==> src/rtl/neuron_mac.sv <==
// ---------------------------------------------------------------------------
// NeuronMac -- single-neuron multiply-accumulate with saturating output.
//
// Accepts N_INPUTS (x, weight) beats over a valid/ready handshake. The bias
// presented on the first beat seeds the accumulator. Each product is the full
// signed x*weight rescaled back to the Q(DATA_W-FRAC_W).FRAC_W input format by
// a flooring arithmetic shift. After the last beat the accumulated sum is
// saturated to DATA_W bits and held on the output handshake until taken.
//
// Optional feature: define NEURON_MAC_RELU_EN to clamp negative results to 0
// (out_sat still reports whether the signed sum was clipped).
//
// Ports:
//   clk        clock, all state updates on the rising edge
//   rst        synchronous active-high reset
//   in_valid   x / weight / bias are valid
//   in_ready   block accepts a beat (high while accumulating)
//   x          signed activation, DATA_W bits
//   weight     signed weight, DATA_W bits
//   bias       signed bias, sampled on the first beat of a neuron only
//   out_valid  result valid
//   out_ready  consumer accepts the result
//   out_data   signed saturated neuron result, DATA_W bits
//   out_sat    out_data was clipped
// ---------------------------------------------------------------------------
module neuron_mac #(
    parameter int DATA_W   = 8,
    parameter int FRAC_W   = 7,
    parameter int N_INPUTS = 4
) (
    input  logic              clk,
    input  logic              rst,
    input  logic              in_valid,
    output logic              in_ready,
    input  logic [DATA_W-1:0] x,
    input  logic [DATA_W-1:0] weight,
    input  logic [DATA_W-1:0] bias,
    output logic              out_valid,
    input  logic              out_ready,
    output logic [DATA_W-1:0] out_data,
    output logic              out_sat
);

    // Accumulator has headroom for N_INPUTS products plus the bias.
    localparam int ACC_W  = DATA_W + 1 + $clog2(N_INPUTS) + 1;
    localparam int CNT_W  = (N_INPUTS > 1) ? $clog2(N_INPUTS) : 1;
    localparam int PROD_W = 2 * DATA_W;
    localparam int WIDE_W = PROD_W + ACC_W;

    localparam logic [CNT_W-1:0] LAST_CNT = CNT_W'(N_INPUTS - 1);

    localparam logic signed [ACC_W-1:0] SAT_MAX =
        {{(ACC_W - DATA_W + 1){1'b0}}, {(DATA_W - 1){1'b1}}};
    localparam logic signed [ACC_W-1:0] SAT_MIN =
        {{(ACC_W - DATA_W + 1){1'b1}}, {(DATA_W - 1){1'b0}}};

    typedef enum logic [0:0] {
        ACC = 1'b0,
        OUT = 1'b1
    } state_t;

    state_t state;
    state_t next_state;

    logic [CNT_W-1:0]        cnt;
    logic signed [ACC_W-1:0] acc;
    logic signed [ACC_W-1:0] prod_ext;
    logic signed [ACC_W-1:0] bias_ext;
    logic [PROD_W-1:0]       x_ext;
    logic [PROD_W-1:0]       w_ext;
    logic [PROD_W-1:0]       prod_full;
    logic signed [WIDE_W-1:0] prod_wide;
    logic                    accept;
    logic                    last_beat;
    logic [DATA_W-1:0]       sat_val;
    logic                    clip;

    // Sign-extending both operands to 2*DATA_W lets a plain unsigned multiply
    // produce the exact signed product in its low 2*DATA_W bits.
    assign x_ext     = {{DATA_W{x[DATA_W-1]}}, x};
    assign w_ext     = {{DATA_W{weight[DATA_W-1]}}, weight};
    assign prod_full = x_ext * w_ext;

    // Widen before the arithmetic shift so the shift floors toward -inf and
    // the truncation to ACC_W keeps the sign.
    assign prod_wide = {{ACC_W{prod_full[PROD_W-1]}}, prod_full};
    assign prod_ext  = ACC_W'(prod_wide >>> FRAC_W);

    // Bias is already in output scale, so it only needs sign extension.
    assign bias_ext  = {{(ACC_W - DATA_W){bias[DATA_W-1]}}, bias};

    assign accept    = in_valid & in_ready;
    assign last_beat = (cnt == LAST_CNT);

    // State register for the accumulate / present-result handshake FSM.
    always_ff @(posedge clk) begin
        if (rst) begin
            state <= ACC;
        end else begin
            state <= next_state;
        end
    end

    // Next-state and handshake outputs. The input side is closed while a
    // result is pending, which is what makes in_valid in OUT harmless.
    always_comb begin
        next_state = state;
        in_ready   = 1'b0;
        out_valid  = 1'b0;
        case (state)
            ACC: begin
                in_ready = 1'b1;
                if (in_valid && last_beat) begin
                    next_state = OUT;
                end
            end
            OUT: begin
                out_valid = 1'b1;
                if (out_ready) begin
                    next_state = ACC;
                end
            end
            default: begin
                next_state = ACC;
            end
        endcase
    end

    // Beat counter and accumulator. The first beat reloads rather than adds,
    // so a discarded or transferred result never leaks into the next neuron.
    always_ff @(posedge clk) begin
        if (rst) begin
            cnt <= '0;
            acc <= '0;
        end else if (accept) begin
            if (cnt == '0) begin
                acc <= bias_ext + prod_ext;
            end else begin
                acc <= acc + prod_ext;
            end
            if (last_beat) begin
                cnt <= '0;
            end else begin
                cnt <= cnt + 1'b1;
            end
        end
    end

    // Saturate the accumulator to DATA_W. acc is frozen while in OUT, so the
    // outputs stay stable until the consumer takes them.
    always_comb begin
        sat_val = acc[DATA_W-1:0];
        clip    = 1'b0;
        if (acc > SAT_MAX) begin
            sat_val = {1'b0, {(DATA_W - 1){1'b1}}};
            clip    = 1'b1;
        end else if (acc < SAT_MIN) begin
            sat_val = {1'b1, {(DATA_W - 1){1'b0}}};
            clip    = 1'b1;
        end
    end

    // Output stage: optional ReLU clamps negative results to zero while the
    // clip flag keeps reporting the signed saturation.
    always_comb begin
        out_sat  = clip;
`ifdef NEURON_MAC_RELU_EN
        out_data = sat_val;
        if (sat_val[DATA_W-1]) begin
            out_data = '0;
        end
`else
        out_data = sat_val;
`endif
    end

endmodule
==> config.mk <==
export PLATFORM = ihp-sg13g2
export DESIGN_NAME = neuron_mac
export DESIGN_NICKNAME = d
export VERILOG_FILES = /design/src/rtl/neuron_mac.sv
export SDC_FILE = /design/constraint.sdc
export NUM_CORES = 1
export LEC_CHECK = 0
export BUFFER_PORTS_ARGS = -buffer_cell sg13g2_buf_4
export CORE_ASPECT_RATIO = 1.1
export CORE_UTILIZATION = 59
export CTS_CLUSTER_DIAMETER = 200
export DETAILED_ROUTE_END_ITERATION = 6
export HOLD_SLACK_MARGIN = 0.1
export PLACE_DENSITY = 0.8
export SETUP_SLACK_MARGIN = 0.15
export SYNTH_ARGS = -nofsm -noshare
export SYNTH_HDL_FRONTEND = slang
export SYNTH_SLANG_ARGS = --single-unit
==> constraint.sdc <==
create_clock -name clk -period 3.3 [get_ports clk]
set_clock_uncertainty 0.2 [all_clocks]
set_input_delay 0.33 -clock clk [delete_from_list [all_inputs] [get_ports clk]]
set_output_delay 0.33 -clock clk [all_outputs]
set_load 0.1 [all_outputs]
# After elaboration in Yosys (flattened, before gate mapping)
# Index checks and enable logic that the tools add are counted.
# classes
n_addsub,3
multipliers,1
order_cmp,2
eq_ne,1
muxes,11
bitwise_logic,2
reduce_logical,2
# op_table
operator,n
$mul A8 B8 Y16,1
$mux W8,2
$add A12 B9 Y12,1
$gt A12 B8 Y1 const B,1
$lt A12 B8 Y1 const B,1
$mux W12,1
$add A8 B9 Y10,1
$mux W1,6
$add A2 B1 Y2 const B,1
$eq A2 B2 Y1 const B,1
$logic_not A2 Y1,1
$mux W2,1
$pmux W1 S2,1
$and A1 B1 Y1,1
$logic_and A1 B1 Y1,1
$not A1 Y1,1
# word_totals
ff_bits,15
in_bits,28
out_inout_bits,11
wordCells,25

# Logic depth before layout (Yosys ltp)
# Gate-level depths: netlist of run 1.
# depth
ltp_word,4
depth_mapped,29
ltp_nobuf,22

# Worst setup path before layout of run 1
# OpenSTA, ideal clock, no wires.
# synth_path
kind,input to register
start,in weight[6]
end,reg acc[11]
setup_ps,127
arrival_time_ps,3287
required_ps,2973
path_slack_ps,-314
path_stages,28
cell_sequence,buf_4 > nand2_1 > xnor2_1 > buf_1 > a21o_1 > a221oi_1 > xnor2_1 > xnor2_1 > xnor2_1 > buf_4 > or2_1 > buf_2 > nand3_1 > buf_4 > a21o_1 > a21oi_1 > or2_1 > buf_2 > a21o_2 > a22oi_1 > o21ai_1 > a21oi_2 > a221oi_1 > a21o_1 > o21ai_1 > mux2_1 > a21oi_2 > o21ai_1
# synth_via
elab_chain_len,3
word_cells_on_any_way,4
# synth_lines
element,line,rtl
from (decl),36,"input logic [DATA_W-1:0] weight,"
$mul A8 B8 Y16 (*),82,assign prod_full = x_ext * w_ext;
$add A12 B9 Y12 / $add A8 B9 Y10 (equally long branches),"139, 137",
$mux W12 (*),136,if (cnt == '0) begin
to (signal assigned),137,acc <= bias_ext + prod_ext;
to (signal assigned),139,acc <= acc + prod_ext;
to (decl),66,logic signed [ACC_W-1:0] acc;
# Mark *: on every way between the ends. The rest lies on a longest branch, timed or not.
# A chain may end at the register's enable or synchronous reset.

# Final worst setup path of run 1
# layout_path
start,in weight[2]
end,reg acc[9]
# The elaborated chain is that of the path after synthesis.

==> out/metrics.csv, run 1 <==
metric,value,unit
Initial Utilization,61.1,%
slew margin rel.,85.3,%
RSZ-0062 raised after global routing,true,
die area,26100,sq um
Metal3 WL,9580,microns
grt total ovfl,0,
Die Wd,156,microns
GPL Wtd Cong,0.482,
library cells used by synthesis,38,
Clock Latency Late Sink,0.18,ns
Cells after DPL,1158,
Worst-path clk slew,0.04,ns
worst min path class,reg -> reg,
vias per inst,6.78,
fin crit share,128,%
first-pass GRT wire length,43600,microns
CP startpoint,weight[2],
worst r2r path cells,18,
final worst slack,-0.908,ns
Max IR drop VDD,14900,uV
worst path arrival time,4.06,ns
largest net degree at the start of global routing,9,
Yosys top cell area share,12.8,%
Ys Warns,1,
CTS Root Cell,buf_4,
failing checks,setup timing,
Worst Path Max Fanout,6,
CTS Sinks,15,
Max Buffers Root-to-Sink,2,
critical path's slowest cell,o21ai_1,
max_cap viols,0,
share of layout cells above drive strength 1,14.2,%
tap cells,0,
crit path time final,4.21,ns
max-fanout violation count,0,
via count,8691,
Area Overhead vs Synth,40.1,%
cts bufs inserted,5,
startpoint types,primary input,
"Hold Vio Cnt, Final",0,
CP Class,in -> reg,
worst slew pin tran,0.368,ns
Row Count,34,
WL/cell,24.6,microns
Seq cells post-synth,15,
RR Startpoint,acc[0]$_SDFFE_PP0P_,
Initial DRT Pass Iterations,5,
H-tree depth,2,
synthesized cell area,9430,sq um
fmax,238,MHz
"non-filler cells, final",1281,
Gate Count Post-Synth,851,
Detail Placement HPWL,19000,microns
Metal2 wire length,14100,microns
Iter 0 DRT Violations,936,
Die Y,168,microns
syn_area_per_cell,11.1,sq um
vias in the first global route,7126,
Routed Metal4 length,7680,microns
run status,"complete, but fails checks",
Total Wirelength,31500,microns
initial antenna violation count,0,
CTS tree,done,
Yosys top cell by area,xnor2_1,
IO buf count,38,
CP required,3.16,ns
Pins Over Slew Limit,0,
gr usage total,13.8,%
Top Layer Used,Metal5,
CP Capture Type,flop,
diode count,0,
most frequent CP cell,buf_1,
most area-consuming cells after synthesis,"xnor2_1, o21ai_1, nand2_1",
final layout net count,1310,
Lkg Pwr,265,nW
PD cells,394,nW/um^2
RR Endpoint,acc[9]$_SDFFE_PP0P_,
Total Power,5.21,mW
final setup fails,10,
drc violations,0,
core area,15400,sq um
Top Ports,39,
R2R Setup Slk,0.23,ns
residual antenna-violating net count after detailed routing,0,
Worst Setup EP,acc[9]$_SDFFE_PP0P_,
sequential area share after synthesis,7.80,%
slowest cell delay on critical path,0.23,ns
Worst Hold Margin,0.142,ns
-- how the worst min path moves through the flow --
stage	start	endpoint	slack, ns	cells after the start
finish	state$_SDFF_PP0_	state$_SDFF_PP0_	0.14	2
global route	out_ready	state$_SDFF_PP0_	0.15	3
CTS	state$_SDFF_PP0_	state$_SDFF_PP0_	0.14	2
detailed placement	state$_SDFF_PP0_	state$_SDFF_PP0_	0.13	2
global placement	state$_SDFF_PP0_	state$_SDFF_PP0_	0.12	2
floorplan	acc[2]$_SDFFE_PP0P_	acc[2]$_SDFFE_PP0P_	0.11	2
-- final cells by class --
| cell class | instances | area, sq um |
|---|---|---|
| inverter | 31 | 172 |
| tie | 15 | 109 |
| sequential | 15 | 735 |
| clock inverter | 1 | 5.44 |
| clock buffer | 5 | 72.6 |
| fill | 519 | 2220 |
| timing repair buffer | 482 | 4380 |
| multi-input combinational | 732 | 7730 |
-- cell usage after synthesis (all sizes together) --
| master | n |
|---|---|
| o21ai | 93 |
| xor2 | 35 |
| inv | 31 |
| nor2 | 72 |
| nand4 | 10 |
| or4 | 2 |
| buf | 72 |
| nand2 | 109 |
| and3 | 8 |
| nor3 | 21 |
| and4 | 8 |
| nand3 | 22 |
| nor4 | 7 |
| nor2b | 14 |
| tiehi | 1 |
| or2 | 21 |
| or3 | 6 |
| a22oi | 28 |
| mux2 | 8 |
| dfrbpq | 15 |
| xnor2 | 83 |
| a21o | 37 |
| nand3b | 5 |
| a221oi | 20 |
| and2 | 24 |
| a21oi | 68 |
| nand2b | 31 |
-- timing repair --
action / CTS / global route
hold buffers: 1 / 0
gates resized for setup: 44 / 44
setup endpoints to repair: 8 / 10
pin swaps: 72 / 61
gates cloned: 0 / 0
setup buffers: 79 / 37
hold endpoints to repair: 5 / 0
-- critical path, delay by kind of cell --
family | cells | cell delay, ns
compound gates | 8 | 1.15
xor+xnor | 6 | 0.83
buf+inv | 14 | 1.18
mux | 1 | 0.19
simple gates | 4 | 0.39
-- cell families after synthesis --
kind of cell | after synthesis | share of synthesized area (%)
flip-flops | 15 | 7.80
multiplexers | 8 | 1.54
AND/OR/NAND/NOR | 360 | 33.4
XOR/XNOR | 118 | 18.2
AO/OA/AOI/OAI | 246 | 27.2
other | 1 | 0.0770
buffers and inverters | 103 | 11.8
-- stage by stage --
step	cell area [sq um]	TNS, ns	worst slack, ns	util (%)
floorplan	9560	-1.06	-0.288	-
global placement	11700	-2.53	-0.475	76.2
detailed placement	11700	-3.96	-0.660	76.2
CTS	12700	-2.52	-0.350	82.5
global route	13200	-9.16	-1.07	85.6
finish	13200	-7.76	-0.908	85.6
-- state kept, by name, indices dropped and copies added (netlist names) --
signal,count
cnt,2
acc,12
state,1
-- placed cells by master (no fill, tap or decap), types with 6 or more instances in the layout --
cell type | synthesis | layout
a21o_1 | 35 | 34
a21oi_1 | 62 | 51
a21oi_2 | 6 | 17
a221oi_1 | 20 | 20
a22oi_1 | 28 | 28
and2_1 | 24 | 23
and3_1 | 8 | 8
and4_1 | 8 | 8
buf_1 | 25 | 362
buf_2 | 23 | 58
buf_4 | 11 | 40
buf_8 | 9 | 22
dfrbpq_1 | 15 | 15
inv_1 | 29 | 30
mux2_1 | 8 | 7
nand2_1 | 102 | 90
nand2_2 | 7 | 19
nand2b_1 | 31 | 31
nand3_1 | 22 | 22
nand4_1 | 10 | 10
nor2_1 | 70 | 65
nor2_2 | 2 | 7
nor2b_1 | 14 | 14
nor3_1 | 18 | 16
o21ai_1 | 93 | 93
or2_1 | 20 | 20
or3_1 | 6 | 6
tiehi | 1 | 15
xnor2_1 | 83 | 83
xor2_1 | 35 | 35
-- routing by layer --
metal	GRT usage (%)	vias up
Metal1	-	3791
Metal2	39.9	3786
Metal3	14.8	1075
Metal4	3.91	39
Metal5	0	-
-- report_power, final --
group          switching [mW]  internal, mW
logic                    2.77          1.94
clock network          0.0424        0.0563
registers              0.0637         0.335
total                    2.87          2.33
Power figures use the tool's default switching activity.
==> run 2: changes to the inputs <==
- REMOVE_ABC_BUFFERS: default -> 1
==> run 2 against run 1 <==
The flow still finishes with violations (setup timing). Hold slack lost 0.020 ns. Combinational power is 19% lower. Total power is 17% lower. Clock power grew 0.5%. First-iteration DRC count decreased by 26%. Global-route usage is 1.2 points lower. Sequential share of layout area grew 0.16 points.
==> out/metrics.csv, run 2 (synthesis results as in run 1) <==
metric,value,unit,change
run status,"complete, but fails checks",,
failing checks,setup timing,,
initial antenna violation count,0,,unchanged
crit path time final,3.93,ns,-0.275 ns
CTS Root Cell,buf_4,,
pre-CTS setup slack,-0.693,ns,-0.0326 ns
startpoint types,primary input,,
RSZ-0062 raised after global routing,true,,
IO buf count,38,,unchanged
Metal2 wire length,13200,microns,-6.5%
PD cells,336,nW/um^2,-15%
P_int,2.03,mW,-13%
largest net degree at the start of global routing,9,,unchanged
critical path's slowest cell,o21ai_1,,
worst slew pin tran,0.361,ns,-0.00687 ns
Largest Register,acc,,
Max IR drop VDD,16500,uV,+10%
"most common cell after layout, fill and taps aside",buf_1,,
max_cap viols,0,,unchanged
final layout net count,1238,,-5.5%
most frequent CP cell,o21ai_1,,
worst min path class,in -> reg,,
slew margin rel.,85.6,%,+0.27 points
tap cells,0,,unchanged
residual antenna-violating net count after detailed routing,0,,unchanged
"Hold Vio Cnt, Final",0,,unchanged
Lkg Pwr,279,nW,+5.4%
number of flip-flops in the largest register,12,,unchanged
Switching Fraction,53.0,%,-2.2 points
Top Layer Used,Metal5,,
Worst-path clk slew,0.04,ns,about the same
Reg power frac,9.2,%,+1.5 points
WL/cell,22.8,microns,-7.1%
share of layout cells above drive strength 1,12.4,%,-1.8 points
Pins Over Slew Limit,0,,unchanged
H-tree depth,2,,unchanged
GPL Wtd Cong,0.540,,+12%
cell family with most CP delay,compound AO/OA/AOI/OAI gates,,
worst path arrival time,3.78,ns,-0.28 ns
Sum Neg Setup Slack,-4.03,ns,+3.73 ns
fin crit share,119,%,-8.3 points
top flop regs,"acc: 12 flops, cnt: 2 flops, state: 1 flops",,
multi-input combinational cell area,7740,sq um,about the same
Metal3 WL,8950,microns,-6.5%
cts bufs inserted,5,,unchanged
Initial Utilization,61.1,%,unchanged
slowest cell delay on critical path,0.20,ns,-0.03 ns
first-pass GRT wire length,40600,microns,-6.9%
CP Capture Type,flop,,
Clock Latency Late Sink,0.18,ns,about the same
Total Wirelength,27600,microns,-12%
Top Ports,39,,unchanged
core area,15400,sq um,unchanged
CP Buf/Inv Count,7,,-7
CTS tree,done,,
Register Area,735,sq um,unchanged
CP required,3.15,ns,about the same
vias per inst,6.47,,-4.7%
Logic pwr share,88.5,%,-1.9 points
Routed Metal4 length,5330,microns,-31%
Die Wd,156,microns,unchanged
CP Class,in -> reg,,
clock group share of total power,2.3,%,+0.4 points
fill count,589,,+13%
drc violations,0,,unchanged
final worst slack,-0.633,ns,+0.275 ns
CTS Sinks,15,,unchanged
Initial DRT Pass Iterations,5,,unchanged
Row Count,34,,unchanged
fmax,254,MHz,+7.0%
die area,26100,sq um,unchanged
grt total ovfl,0,,unchanged
Max Buffers Root-to-Sink,2,,unchanged
Detail Placement HPWL,18700,microns,-2.0%
gr usage total,12.7,%,-1.2 points
via count,7817,,-10%
Iter 0 DRT Violations,695,,-26%
"commonest non-fill, non-tap cells in the layout","buf_1, nand2_1, o21ai_1, xnor2_1, nor2_1",,
vias in the first global route,6778,,-4.9%
sw power,2.28,mW,-21%
diode count,0,,unchanged
Die Y,168,microns,unchanged
Worst Path Max Fanout,8,,+2
Area Overhead vs Synth,36.1,%,
final setup fails,9,,-1
max-fanout violation count,0,,unchanged
[run 2: cell types whose count changed in the layout (fill, tap and decap cells not counted), sizes merged]
cell         previous run  this run
buf                   486       415
dlygate4sd3             1         0
[run 2: stage by stage]
stage | hold slack, ns | total power, mW | utilization, % | cell area [sq um] | instances
floorplan | 0.100 | 2.72 | - | 8580 | 793
global placement | 0.120 | 3.73 | 76.5 | 11800 | 1156
detailed placement | 0.134 | 3.90 | 76.5 | 11800 | 1156
CTS | 0.120 | 4.13 | 81.3 | 12500 | 1194
global route | 0.118 | 4.67 | 83.2 | 12800 | 1209
finish | 0.121 | 4.31 | 83.2 | 12800 | 1209
[run 2: final timing paths]
kind	start	end	slack, ns	cells after the start
hold / removal	rst	acc[9]$_SDFFE_PP0P_	0.12	2
setup reg to reg	acc[0]$_SDFFE_PP0P_	acc[11]$_SDFFE_PP0P_	0.60	19
hold reg to reg	state$_SDFF_PP0_	state$_SDFF_PP0_	0.14	2
setup / recovery	x[4]	acc[11]$_SDFFE_PP0P_	-0.63	29
[run 2: layout make-up]
cell class	instances	share of cell area [%]
Tie cell	15	0.849
Timing Repair Buffer	410	31.1
Clock inverter	1	0.0424
Inverter	31	1.34
Sequential cell	15	5.73
Multi-Input combinational cell	732	60.3
Clock buffer	5	0.566
[run 2: repair_timing]
| item | in CTS | in global routing |
|---|---|---|
| hold buffers | 0 | 0 |
| pin swaps | 62 | 37 |
| setup buffers | 32 | 15 |
| endpoints found under the setup margin | 8 | 9 |
| gates resized for setup | 51 | 23 |
[run 2: routing by layer]
layer | up-vias | global-route usage [%]
Metal5 | - | 0
Metal4 | 14 | 2.17
Metal3 | 793 | 14.6
Metal2 | 3380 | 36.5
Metal1 | 3630 | -
[run 2: power by group through the flow]
stage               registers, mW  logic [mW]  clock network, mW
finish                      0.395        3.82             0.0992
global route                0.405        4.15              0.109
CTS                         0.395        3.63              0.101
detailed placement          0.397        3.50                  0
global placement            0.393        3.34                  0
floorplan                   0.395        2.33                  0
==> run 3: changes to the inputs <==
==> constraint.sdc (replaced) <==
create_clock -name clk -period 3.3 [get_ports clk]
set_clock_uncertainty 0.2 [all_clocks]
set_input_delay 0.495 -clock clk [delete_from_list [all_inputs] [get_ports clk]]
set_output_delay 0.495 -clock clk [all_outputs]
set_load 0.1 [all_outputs]
==> run 3 against run 2 <==
The run still ends with setup timing unresolved. Largest power group unchanged. Flip-flop and latch count unchanged. Sequential share of layout area down 0.054 points. Largest cell class unchanged. First-iteration DRC count up 0.58%. Total power up 5.9%. Via count up 0.96%. Critical path type unchanged. Non-clock buffer count up 26. Hold slack better by 0.020 ns. Cell count up 2.2%. Cell area up 0.95%. Register-to-register slack worse by 0.29 ns. Critical path depth unchanged.
==> out/metrics.csv, run 3 (synthesis results as in run 1) <==
metric,value,unit,change
CTS Sinks,15,,unchanged
residual antenna-violating net count after detailed routing,0,,unchanged
slew margin rel.,84.9,%,-0.73 points
Row Count,34,,unchanged
Largest Register,acc,,
failing checks,setup timing,,
gr usage total,11.5,%,-1.1 points
CTS Root Cell,buf_4,,
fill count,579,,-1.7%
"most common cell after layout, fill and taps aside",buf_1,,
CP Class,in -> reg,,
R2R Setup Slk,0.31,ns,-0.29 ns
max-fanout violation count,0,,unchanged
final worst slack,-0.909,ns,-0.276 ns
IO buf count,38,,unchanged
Pins Over Slew Limit,0,,unchanged
run status,"complete, but fails checks",,
H-tree depth,2,,unchanged
share of layout cells above drive strength 1,13.0,%,+0.63 points
worst path arrival time,4.07,ns,+0.29 ns
drc violations,0,,unchanged
via count,7892,,+0.96%
crit path time final,4.21,ns,+0.276 ns
core area,15400,sq um,unchanged
RR Startpoint,acc[0]$_SDFFE_PP0P_,,
"commonest non-fill, non-tap cells in the layout","buf_1, nand2_1, o21ai_1, xnor2_1, nor2_1",,
critical path's slowest cell,a221oi_1,,
Total Power,4.56,mW,+5.9%
max_cap viols,0,,unchanged
GPL Wtd Cong,0.542,,+0.39%
RSZ-0062 raised after global routing,true,,
Die Y,168,microns,unchanged
tap cells,0,,unchanged
"Hold Vio Cnt, Final",0,,unchanged
Top Ports,39,,unchanged
slowest cell delay on critical path,0.26,ns,+0.06 ns
die area,26100,sq um,unchanged
Worst-path clk slew,0.04,ns,about the same
WL/cell,22.2,microns,-2.9%
"Endpoint, Worst Hold",state$_SDFF_PP0_,,
CP required,3.16,ns,about the same
number of flip-flops in the largest register,12,,unchanged
Sum Neg Setup Slack,-7.04,ns,-3.01 ns
fmax,238,MHz,-6.5%
Total Wirelength,27400,microns,-0.81%
Initial DRT Pass Iterations,5,,unchanged
fin crit share,128,%,+8.4 points
top flop regs,"acc: 12 flops, cnt: 2 flops, state: 1 flops",,
hold depth,2,,unchanged
CP Capture Type,flop,,
Area Overhead vs Synth,37.4,%,
cts bufs inserted,5,,unchanged
first-pass GRT wire length,37500,microns,-7.6%
Max Buffers Root-to-Sink,2,,unchanged
vias in the first global route,6517,,-3.9%
final setup fails,10,,+1
most frequent CP cell,o21ai_1,,
worst slew pin tran,0.380,ns,+0.0183 ns
Worst Path Max Fanout,8,,unchanged
Lkg Pwr,271,nW,-3.0%
Iter 0 DRT Violations,699,,+0.58%
worst min path class,reg -> reg,,
worst r2r path cells,20,,+1
startpoint types,primary input,,
Detail Placement HPWL,18400,microns,-1.5%
Die Wd,156,microns,unchanged
final layout net count,1264,,+2.1%
Clock Latency Late Sink,0.18,ns,about the same
largest net degree at the start of global routing,9,,unchanged
grt total ovfl,0,,unchanged
RR Endpoint,acc[10]$_SDFFE_PP0P_,,
Initial Utilization,61.1,%,unchanged
vias per inst,6.39,,-1.2%
HP Start,state$_SDFF_PP0_,,
"Hold-fix buffers, CTS",0,,unchanged
pre-CTS setup slack,-0.792,ns,-0.0991 ns
CTS tree,done,,
initial antenna violation count,0,,unchanged
diode count,0,,unchanged
Max IR drop VDD,14300,uV,-13%
PD cells,353,nW/um^2,+4.9%
fin util,84.0,%,+0.79 points
==> run 3: power by group <==
part | switching, mW | total (mW) | internal, mW
clock network | 0.0415 | 0.0979 | 0.0563
registers | 0.0607 | 0.396 | 0.335
logic | 2.30 | 4.07 | 1.77
total | 2.40 | 4.56 | 2.16
==> run 3: final cells by class <==
type / instances / area, sq um / area share, %
Clock inverter: 1 / 5.44 / 0.0420
Inverter: 31 / 172 / 1.33
Sequential cell: 15 / 735 / 5.67
Tie cell: 15 / 109 / 0.841
Timing Repair Buffer: 436 / 4150 / 32.1
Multi-Input combinational cell: 732 / 7700 / 59.5
Clock buffer: 5 / 72.6 / 0.560
==> run 3: critical path, delay by kind of cell <==
family	cells	cell delay (ns)
AOI/OAI and AO/OA	14	1.85
muxes	1	0.18
xor gates and xnor gates	2	0.29
buffers and inverters	7	0.77
and+or+nand+nor	5	0.49
==> run 3: timing repair <==
action                     CTS  global route
setup endpoints to repair    9            11
setup buffers               40            34
resized for setup           18            63
cloned                       0             0
pin swaps                   39            62
==> run 3: worst max path at each step <==
stage,from,to,cells after the start
2_1_floorplan,weight[2],acc[11]$_SDFFE_PP0P_,22
3_3_place_gp,weight[2],acc[11]$_SDFFE_PP0P_,25
3_5_place_dp,x[1],acc[11]$_SDFFE_PP0P_,28
4_1_cts,x[3],acc[11]$_SDFFE_PP0P_,28
5_1_grt,weight[2],acc[10]$_SDFFE_PP0P_,29
6_report,weight[2],acc[10]$_SDFFE_PP0P_,29
==> run 3: through the flow <==
step | cells | hold slack, ns | area (sq um)
after global routing | 1235 | 0.159 | 12900
after detailed placement | 1155 | 0.131 | 11800
after CTS | 1201 | 0.142 | 12300
after global placement | 1155 | 0.120 | 11800
after floorplan | 793 | 0.100 | 8580
final | 1235 | 0.141 | 12900
==> run 3: per-layer routing <==
layer,wire [microns],share of wire [%],track usage (%)
Metal2,13600,50,33.2
Metal3,8990,33,13.8
Metal4,4800,18,1.48
Metal5,15,0.055,0
